<file path="config.mk">
export PLATFORM = ihp-sg13g2
export DESIGN_NAME = id_scoreboard_ctrl
export DESIGN_NICKNAME = d
export VERILOG_FILES = /design/src/rtl/id_scoreboard_ctrl.sv
export SDC_FILE = /design/constraint.sdc
export NUM_CORES = 1
export LEC_CHECK = 0
export BUFFER_PORTS_ARGS = -buffer_cell sg13g2_buf_4
export CAP_MARGIN = 10
export CORE_MARGIN = 20
export CORE_UTILIZATION = 35
export CTS_BUF_LIST = sg13g2_buf_8
export DETAILED_ROUTE_END_ITERATION = 8
export GPL_ROUTABILITY_DRIVEN = 0
export PLACE_DENSITY = 0.55
export SLEW_MARGIN = 25
export SYNTH_ARGS = -nofsm -noshare
export SYNTH_HDL_FRONTEND = slang
export SYNTH_SLANG_ARGS = --single-unit
</file>
<file path="constraint.sdc">
create_clock -name clock -period 1.74 [get_ports clock]
set_input_delay 0.087 -clock clock [delete_from_list [all_inputs] [get_ports clock]]
set_output_delay 0.087 -clock clock [all_outputs]
set_load 0.01 [all_outputs]
</file>
<file path="src/rtl/id_scoreboard_ctrl.sv">
// Decode-stage issue control: counting RAW/WAW scoreboard, stall/bubble/flush sequencing.
// Issue decision is same-cycle combinational; counts/status update at the next edge; stalls hold IF/ID.
module id_scoreboard_ctrl #(
    parameter int MAX_INFLIGHT = 3,
    parameter int STALL_LIMIT  = 64
) (
    input  logic        clock,
    input  logic        reset,
    input  logic        id_valid,
    input  logic [4:0]  id_rs1,
    input  logic [4:0]  id_rs2,
    input  logic        id_use_rs1,
    input  logic        id_use_rs2,
    input  logic [4:0]  id_rd,
    input  logic        id_regwrite,
    input  logic        ex_flush,
    input  logic        wb_regwrite,
    input  logic [4:0]  wb_rd,
    output logic        issue,
    output logic        stall_if_id,
    output logic        bubble_id_ex,
    output logic [31:0] pending,
    output logic [31:0] stall_cycles,
    output logic        err_underflow,
    output logic        err_deadlock
);
    localparam int CW = $clog2(MAX_INFLIGHT + 1);
    localparam int SW = $clog2(STALL_LIMIT + 1);
    localparam logic [CW-1:0] CNT_MAX = CW'(MAX_INFLIGHT);
    localparam logic [SW-1:0] SLIMIT  = SW'(STALL_LIMIT);

    typedef enum logic {RUN, FLUSH} state_t;

    state_t               state_q, state_d;
    logic [31:0][CW-1:0]  cnt_q, cnt_d;
    logic [SW-1:0]        consec_q, consec_d;
    logic [31:0]          stall_cycles_q, stall_cycles_d;
    logic                 underflow_q, underflow_d;
    logic                 deadlock_q, deadlock_d;

    logic hazard, inc, wb_hit, dec;

    // Hazards look only at registered counts, so a same-cycle writeback never releases a stall early.
    always_comb begin
        hazard = id_valid &&
                 ((id_use_rs1 && id_rs1 != 5'd0 && cnt_q[id_rs1] != '0) ||
                  (id_use_rs2 && id_rs2 != 5'd0 && cnt_q[id_rs2] != '0) ||
                  (id_regwrite && id_rd != 5'd0 && cnt_q[id_rd] == CNT_MAX));
        issue        = !reset && state_q == RUN && id_valid && !hazard && !ex_flush;
        stall_if_id  = !reset && state_q == RUN && hazard && !ex_flush;
        bubble_id_ex = !issue;
    end

    always_comb begin
        inc    = issue && id_regwrite && id_rd != 5'd0;
        wb_hit = wb_regwrite && wb_rd != 5'd0;
        dec    = wb_hit && cnt_q[wb_rd] != '0;
        cnt_d  = cnt_q;
        for (int r = 1; r < 32; r++) begin
            if (inc && id_rd == 5'(r) && !(dec && wb_rd == 5'(r)))
                cnt_d[r] = cnt_q[r] + CW'(1);
            else if (dec && wb_rd == 5'(r) && !(inc && id_rd == 5'(r)))
                cnt_d[r] = cnt_q[r] - CW'(1);
        end
        cnt_d[0] = '0;
    end

    always_comb begin
        pending = '0;
        for (int r = 1; r < 32; r++)
            pending[r] = cnt_q[r] != '0;
    end

    always_comb begin
        state_d = state_q;
        case (state_q)
            RUN:     if (ex_flush) state_d = FLUSH;
            FLUSH:   state_d = RUN;
            default: state_d = RUN;
        endcase
    end

    always_comb begin
        consec_d       = '0;
        stall_cycles_d = stall_cycles_q;
        if (stall_if_id) begin
            consec_d = (consec_q == SLIMIT) ? consec_q : consec_q + SW'(1);
            if (stall_cycles_q != 32'hFFFF_FFFF)
                stall_cycles_d = stall_cycles_q + 32'd1;
        end
        deadlock_d  = deadlock_q || consec_d == SLIMIT;
        underflow_d = underflow_q || (wb_hit && cnt_q[wb_rd] == '0);
    end

    always_ff @(posedge clock) begin
        if (reset) begin
            state_q        <= RUN;
            cnt_q          <= '0;
            consec_q       <= '0;
            stall_cycles_q <= '0;
            underflow_q    <= 1'b0;
            deadlock_q     <= 1'b0;
        end else begin
            state_q        <= state_d;
            cnt_q          <= cnt_d;
            consec_q       <= consec_d;
            stall_cycles_q <= stall_cycles_d;
            underflow_q    <= underflow_d;
            deadlock_q     <= deadlock_d;
        end
    end

    assign stall_cycles  = stall_cycles_q;
    assign err_underflow = underflow_q;
    assign err_deadlock  = deadlock_q;
endmodule

</file>
Word level (Yosys, flattened, before mapping) --
Cells that the tools add are included.
Word-level totals: register bits after elaboration 106, word-level logic and storage cells 529, output and inout bits 69, bits of input ports 28
Operators by class: add/subtract/negate cells 64, multiplexer cells 74, eq/ne operators 66, magnitude comparators 4, bitwise gates (word level) 1, reductions and logical operators 283
Operators by type and width (count):
- $eq 5x5->1 const B | 32
- $logic_and 1x1->1 | 142
- $mux 2 | 66
- $reduce_bool 2->1 | 65
- $eq 5x4->1 const B | 16
- $logic_not 1->1 | 66
- $add 2x1->2 const B | 31
- $sub 2x1->2 const B | 31
- $bmux 2 s5 | 4
- $eq 5x3->1 const B | 8
- $add 32x1->32 const B | 1
- $ne 32x32->1 const B | 1
- $lt 5x6->1 const B | 4
- $eq 5x2->1 const B | 4
- $reduce_bool 5->1 | 4
- $eq 7x7->1 const B | 2
- $mux 7 | 2
- $eq 5x1->1 const B | 2
- $add 7x1->7 const B | 1
- $logic_or 1x1->1 | 4
- $eq 2x2->1 const B | 1
- $logic_not 2->1 | 1
- $pmux 1 s2 | 1
- $reduce_and 2->1 | 1
- other kinds (2) | 2

Longest topological paths before layout --
Gate-level depths: netlist (run 1).
depth after elaboration 17, mapped depth 13, gate-level depth less buffers 9

Worst setup path before layout (run 1) --
OpenSTA, ideal clock, no wires.
path kind register -> register, start point register stall_cycles_q[2] (netlist: stall_cycles[2]), end point register stall_cycles_q[29] (netlist: stall_cycles[29]), buffers on the path 2, clock period less this slack 1.785 ns, path slack -0.045 ns, cell stages (with the launch flop) 11, data arrival time 1.663 ns, required time 1.618 ns, setup time 0.122 ns, cells stage by stage dfrbpq_1 and4_2 nand4_1 nor4_2 and3_2 and2_2 buf_8 nand3_1 buf_4 nor3_2 mux2_1
On the way: longest elaborated chain between the ends 2, elaborated cells on any way between the ends 3, classes of those cells 1 x add/sub; 1 x eq/ne; 1 x reduce/logical
RTL lines:
- start, declared | line 37 | logic [31:0] stall_cycles_q, stall_cycles_d;
- start signal, assigned | line 107 | stall_cycles_q <= stall_cycles_d;
- parallel branches: the longest is 2 deep, another holds $add 32x1->32
Parallel ways; which one is timed is not known. A chain may end at the register's enable or synchronous reset.

Worst setup path after layout (run 1) --
start point register cnt_q[39] (netlist name), end point register stall_cycles_q[8] (netlist: stall_cycles[8])
On the way: longest elaborated chain between the ends 10, elaborated cells on any way between the ends 18, classes of those cells 1 x eq/ne; 6 x mux; 11 x reduce/logical
RTL lines:
- start, declared | line 35 | logic [31:0][CW-1:0] cnt_q, cnt_d;
- start signal, assigned | line 105 | cnt_q <= cnt_d;
- $bmux 2 s5 (on tied branches) | line 46, 47
- $mux 2 (on tied branches) | line 46, 47
- $reduce_bool 2->1 (on tied branches) | line 46, 47
- $logic_and 1x1->1 (on tied branches) | line 46, 47
- $logic_or 1x1->1 | line 46 | ((id_use_rs1 && id_rs1 != 5'd0 && cnt_q[id_rs1] != '0) ||
- $logic_or 1x1->1 * | line 47 | (id_use_rs2 && id_rs2 != 5'd0 && cnt_q[id_rs2] != '0) ||
- $logic_and 1x1->1 * | line 45 | hazard = id_valid &&
- $logic_and 1x1->1 * (2 in a row) | line 50 | stall_if_id = !reset && state_q == RUN && hazard && !ex_flush;
- $reduce_and 2->1 (no source line) *
Mark *: on every way between the ends. The rest lies on a longest branch, timed or not. The select of a mux whose other input is x is not followed.

==> impl_metrics.json, run 1 <==
{
  "outcome": "finished, violations left",
  "violations": "fanout limit, setup timing",
  "drv_fanout": 1,
  "numClockSinks": 104,
  "min_path_cells": 3,
  "nets": 1586,
  "antenna_found_initial": 0,
  "synth_flop_cell": "dfrbpq_1",
  "grt_max_degree": 17,
  "gr-total-overflow": 0,
  "dp.final_hpwl_um": 30310,
  "reg2reg_slack_ns": -0.15,
  "p_per_area_nw_per_um2": 258.7,
  "metal4_length_um": 1605,
  "min_period_ns": 1.891,
  "fillers": 2406,
  "ys_seq_elements": 104,
  "highest_layer": "Metal4",
  "min_delay_worst_endpoint": "stall_cycles[31]",
  "clock_latency_ns": 0.24,
  "htreeDepth": 4,
  "setup_slack_ns": -0.1510,
  "cts.path.max_buffers": 2,
  "layout-drive-gt1-share_pct": 24.36,
  "hold_class": "input pin to flip-flop",
  "setup_violations": 43,
  "routed_via_density": 5.641,
  "fp.dieH_um": 243.2,
  "diodes": 0,
  "r2r-start": "cnt_q[39]",
  "cts_tree": "done",
  "endpoint_kind": "flip-flop",
  "io_pins": 97,
  "critPathArrivalTime_ns": 2.01,
  "slew_viol_final": 0,
  "worst_pin_slew_ns": 0.2904,
  "worst_ir_drop_vdd_v": 0.01411,
  "ys_warn_count": 1,
  "grt_usage_pct": 8.310,
  "worst-r2r-cell-count": 14,
  "wl_metal2_um": 19570,
  "clock_skew_ns": 0.01072,
  "grt_pass1_wl_um": 56520,
  "critPathKind": "flip-flop to flip-flop",
  "syn_area_um2": 14450,
  "dr_total_vias": 8822,
  "min-delay-start": "reset",
  "dr_wl_metal3_um": 17950,
  "p_total_uw": 5390,
  "cap_viol_max_count": 0,
  "slew-limit-headroom_pct": 88.42,
  "post-route-util_pct": 51.34,
  "firstDrtPassIters": 5,
  "timing.final.crit_share_pct": 108.7,
  "drtIter0Drc": 597,
  "dp_slack_ns": -0.2192,
  "start_util_pct": 35.60,
  "grt_pass1_vias": 8555,
  "hold_viol": 0,
  "clk_pin_slew_ns": 0.04,
  "ant_nets": 0,
  "path_max_fanout": 6,
  "die_x_um": 243.2,
  "root_buffer": "buf_8",
  "die_area_um2": 59130,
  "syn_to_final_growth_pct": 44.21,
  "numPortBuffers": 95,
  "rows": 53,
  "leakage_uw": 1.353,
  "cp.required_ns": 1.86,
  "wl_per_cell_um": 25.02,
  "worst_r2r_endpoint": "stall_cycles[8]",
  "synth-seq-area-share_pct": 35.27,
  "drc": 0,
  "routed_wl_um": 39120,
  "well_tap_count": 0,
  "rsz0062_at_grt": "true",
  "start_kind": "flip-flop",
  "synthCells": 1030,
  "core_um2": 40580,
  "syn_area_per_cell_um2": 14.03,
  "numCtsBuffers": 17,
  "max_freq_mhz": 528.8,
  "yosysUniqueCellTypes": 39
}
==> layout make-up <==
type / count / area (um^2) / area share (%)
multi-input combinational: 759 / 8733 / 41.92
timing repair buffer: 493 / 5334 / 25.61
inverter: 78 / 435.5 / 2.090
clock buffer: 17 / 401.0 / 1.925
clock inverter: 8 / 43.55 / 0.2090
tie: 105 / 762.0 / 3.658
sequential: 104 / 5124 / 24.60
==> synth_stat cells (13+ instances only) <==
cell type | n | area (um^2)
a21oi_1 | 53 | 480.8
a221oi_1 | 27 | 391.9
a22oi_1 | 13 | 141.0
and2_1 | 14 | 127.0
buf_1 | 48 | 348.4
buf_2 | 30 | 272.2
dfrbpq_1 | 104 | 5095
inv_1 | 78 | 424.6
mux2_1 | 27 | 489.9
mux4_1 | 19 | 723.9
nand2_1 | 99 | 718.5
nand2b_1 | 13 | 117.9
nand3_1 | 23 | 208.7
nand4_1 | 35 | 381.0
nor2_1 | 124 | 899.9
nor2b_1 | 41 | 372.0
nor3_1 | 31 | 281.2
nor4_1 | 38 | 413.7
o21ai_1 | 81 | 734.8
or2_1 | 13 | 117.9
xnor2_1 | 56 | 812.9
==> worst max-delay path by stage <==
stage,startpoint,end,slack (ns)
global route,cnt_q[31],stall_cycles[8],-0.23
finish,cnt_q[39],stall_cycles[8],-0.15
detailed placement,id_rs1[2],stall_cycles[8],-0.22
CTS,cnt_q[18],issue,-0.10
global placement,id_rs1[2],stall_cycles[8],-0.19
floorplan,stall_cycles[2],stall_cycles[29],0.02
==> power by group <==
group          switching (uW)  internal [uW]
Combinational             371            394
Sequential               4.07           3240
Clock                     647            727
Total                    1020           4370
==> logic make-up (layout without fill, tap and decap cells) <==
logic type / after synthesis / count (layout) / synth area share (%)
and+or+nand+nor: 469 / 469 / 28.81
AOI/OAI and AO/OA: 183 / 183 / 12.90
buffers and inverters: 165 / 596 / 8.390
DFF: 104 / 104 / 35.27
xor gates and xnor gates: 61 / 61 / 6.129
muxes: 46 / 46 / 8.403
other: 2 / 105 / 0.1005
==> stage by stage <==
step | instances | cell area [um^2] | setup TNS (ns) | hold WS (ns)
2_1_floorplan | 1133 | 15190 | 0 | 0.1690
3_3_place_gp | 1438 | 18270 | -6.989 | 0.2381
3_5_place_dp | 1438 | 18270 | -9.820 | 0.2408
4_1_cts | 1492 | 19430 | -0.6391 | 0.00006246
5_1_grt | 1564 | 20830 | -9.929 | 0.07891
6_report | 1564 | 20830 | -2.460 | 0.09103
==> worst max-delay path, cell delays in order (launching register included) <==
cell,delay [ns]
dfrbpq_1,0.20
buf_2,0.09
nand2_1,0.06
mux4_1,0.21
a22oi_1,0.12
nand2_2,0.11
o21ai_1,0.15
buf_2,0.12
nor3_2,0.04
buf_8,0.08
buf_8,0.07
buf_16,0.08
buf_16,0.07
nor4_2,0.16
mux2_1,0.19
==> routing by layer <==
layer | global-route usage (%) | vias up
Metal1 | - | 4615
Metal2 | 19.46 | 3952
Metal5 | 0 | -
Metal4 | 0.08142 | 0
Metal3 | 14.22 | 255
==> sequential cells by signal, indices dropped and copies added, names as in the netlist <==
| signal | flops |
|---|---|
| consec_q | 7 |
| state_q | 1 |
| err_underflow | 1 |
| cnt_q | 62 |
| err_deadlock | 1 |
| stall_cycles | 32 |
==> what timing repair did <==
item | 4_1_cts | 5_1_grt
setup buffers | 31 | 104
pin swaps | 33 | 105
resized for setup | 96 | 132
hold buffers | 1 | 1
endpoints found under the hold margin | 1 | 1
endpoints found under the setup margin | 100 | 105
==> cells in the final DEF, fill, tap and decap left out, drive strengths merged <==
cell	n
a21o	9
a21oi	53
a221oi	27
a22oi	13
and2	15
and3	7
and4	3
buf	508
dfrbpq	104
dlygate4sd3	2
inv	86
mux2	27
mux4	19
nand2	100
nand2b	13
nand3	23
nand3b	4
nand4	35
nor2	124
nor2b	41
nor3	36
nor4	39
o21ai	81
or2	13
or3	11
or4	5
tiehi	104
tielo	1
xnor2	56
xor2	5
Note: power is estimated with default switching activity, not from simulation.
==> run 2, diff against run 1 <==
CORE_UTILIZATION = 55   (was 35)
PLACE_DENSITY = 0.8   (was 0.55)
==> run 2 against run 1 <==
Net effect: the flow still finishes with violations (fanout limit, setup timing); via count is 8.8% higher; final cell count is 3.1% lower; sequential power hardly changed; combinational power is 2% lower; sequential cell count stayed put; clock skew is 0.0057 ns lower; clock power hardly changed; critical path type unchanged; largest cell class unchanged.
==> impl_metrics.json, run 2 (synthesized netlist as in run 1, its figures left out) <==
{
  "combPwrFrac_pct": 14.0,
  "clock_skew_ns": 0.004991,
  "worst-r2r-cell-count": 13,
  "ant_nets": 0,
  "slew-limit-headroom_pct": 88.07,
  "fp.dieH_um": 202.1,
  "internal_power_uw": 4338,
  "start_kind": "flip-flop",
  "grt_usage_pct": 11.90,
  "crit_chain": "buf_2, nand2_1, mux4_1, a22oi_1, nand2_2, o21ai_1, buf_2, nor3_2, buf_8, buf_1, buf_16, nor4_2, mux2_1",
  "drtIter0Drc": 842,
  "min_period_ns": 1.881,
  "critPathArrivalTime_ns": 2.00,
  "drc": 0,
  "timing.final.crit_share_pct": 108.1,
  "path_max_fanout": 8,
  "layout-drive-gt1-share_pct": 24.87,
  "wl_per_cell_um": 27.13,
  "dp.final_hpwl_um": 30000,
  "nets": 1538,
  "p_per_area_nw_per_um2": 261.1,
  "timing.critical_path.mode_cell": "buf_2",
  "final_cell_mix": "buf_1, tiehi, buf_4, nor2_1, dfrbpq_1",
  "p_sw_uw": 1011,
  "fin_tns_setup_ns": -3.694,
  "grt_pass1_vias": 8678,
  "hold_viol": 0,
  "core_um2": 25680,
  "use_metal3_pct": 18.64,
  "worst_r2r_endpoint": "stall_cycles[6]",
  "violations": "fanout limit, setup timing",
  "die_x_um": 202.1,
  "rows": 42,
  "dp_slack_ns": -0.1774,
  "grt_max_degree": 17,
  "io_pins": 97,
  "drv_fanout": 1,
  "r2r-start": "cnt_q[35]",
  "gr-total-overflow": 0,
  "firstDrtPassIters": 5,
  "clockPowerShare_pct": 25.3,
  "clk_pin_slew_ns": 0.04,
  "setup_slack_ns": -0.1415,
  "endpoint_kind": "flip-flop",
  "critPathMaxStageDelay_ns": 0.23,
  "numCtsBuffers": 17,
  "switching_share_pct": 18.89,
  "min_delay_worst_endpoint": "stall_cycles[11]",
  "antenna_found_initial": 0,
  "diodes": 0,
  "well_tap_count": 0,
  "leakage_uw": 0.4912,
  "slew_viol_final": 0,
  "clock_latency_ns": 0.24,
  "cap_viol_max_count": 0,
  "min_path_cells": 3,
  "metal2_usage_pct": 29.66,
  "worst_ir_drop_vdd_v": 0.009091,
  "rsz0062_at_grt": "true",
  "cts.path.max_buffers": 2,
  "use_metal4_pct": 0.5272,
  "start_util_pct": 56.25,
  "grt_pass1_wl_um": 57110,
  "largest_reg_flops": 62,
  "routed_wl_um": 41120,
  "numClockSinks": 104,
  "root_buffer": "buf_8",
  "max_freq_mhz": 531.5,
  "critPathKind": "flip-flop to flip-flop",
  "cts_tree": "done",
  "routed_via_density": 6.334,
  "numPortBuffers": 95,
  "worst_pin_slew_ns": 0.2992,
  "hold_class": "input pin to flip-flop",
  "power_frac_seq_pct": 60.8,
  "final_common_cell": "buf_1",
  "grt_most_used_layer": "Metal2",
  "syn_to_final_growth_pct": 41.82,
  "setup_violations": 71,
  "dr_total_vias": 9602,
  "reg2reg_slack_ns": -0.14,
  "outcome": "finished, violations left",
  "htreeDepth": 4,
  "cp_slowest_cell": "mux4_1",
  "cp.required_ns": 1.86,
  "die_area_um2": 40830,
  "min-delay-start": "reset",
  "regMostFlops": "cnt_q"
}
## run 2: cell count changes in the layout (fill, tap and decap cells not counted), moves of 2 or more
cell / previous run / this run
buf_2: 97 / 84
nand2_1: 87 / 79
buf_16: 9 / 6
nand2_2: 13 / 21
nor4_1: 11 / 8
a21oi_1: 43 / 48
buf_1: 252 / 215
a21oi_2: 10 / 5
nor4_2: 28 / 31
buf_8: 45 / 53
buf_4: 105 / 103
## run 2: through the flow
| step | cells | instance area [um^2] | util [%] | hold slack (ns) | power (uW) |
|---|---|---|---|---|---|
| final | 1516 | 20490 | 79.78 | 0.1198 | 5349 |
| after global routing | 1516 | 20490 | 79.78 | 0.1004 | 5486 |
| after CTS | 1481 | 19110 | 74.40 | 0.09142 | 5168 |
| after detailed placement | 1438 | 18200 | 70.88 | 0.2447 | 3807 |
| after global placement | 1438 | 18200 | 70.88 | 0.2397 | 3795 |
| after floorplan | 1133 | 15190 | - | 0.1690 | 3603 |
## run 2: layout make-up
class | instances | area [um^2]
Sequential cell | 104 | 5126
Inverter | 78 | 431.8
Timing Repair Buffer | 445 | 4955
Tie cell | 105 | 762.0
Fill cell | 981 | 5193
Multi-Input combinational cell | 759 | 8769
Clock inverter | 8 | 43.55
Clock buffer | 17 | 401.0
## run 2: repair_timing
action                                 in CTS  in global routing
endpoints found under the hold margin       1                  0
hold buffers                                1                  0
setup endpoints to repair                  80                106
setup buffers                              17                 44
pin swaps                                  17                 89
resized for setup                          58                181
## run 2: worst max-delay path by stage
| stage | start | to | slack (ns) | depth (start not counted) |
|---|---|---|---|---|
| 2_1_floorplan | stall_cycles[2] | stall_cycles[29] | 0.02 | 10 |
| 3_3_place_gp | cnt_q[11] | cnt_q[22] | -0.13 | 13 |
| 3_5_place_dp | cnt_q[11] | cnt_q[22] | -0.18 | 13 |
| 4_1_cts | cnt_q[10] | issue | -0.05 | 13 |
| 5_1_grt | cnt_q[35] | stall_cycles[6] | -0.26 | 13 |
| 6_report | cnt_q[35] | stall_cycles[6] | -0.14 | 13 |
## run 2: worst max-delay path: cells and delay by family (launching register included)
family,cells,cell delay [ns]
AOI/OAI and AO/OA,2,0.29
buffers and inverters,5,0.50
DFF,1,0.20
and+or+nand+nor,4,0.35
muxes,2,0.43
## run 2: power groups by stage
stage / combinational, uW / sequential [uW] / clock [uW]
final: 747 / 3250 / 1350
after global placement: 514 / 3280 / 0
after global routing: 787 / 3250 / 1450
after floorplan: 319 / 3280 / 0
after CTS: 559 / 3250 / 1360
after detailed placement: 525 / 3280 / 0
## run 2: per-layer routing
metal,part of all wire [%],routed length (um)
Metal3,41,16660
Metal5,0.52,212
Metal4,11,4440
Metal2,48,19810
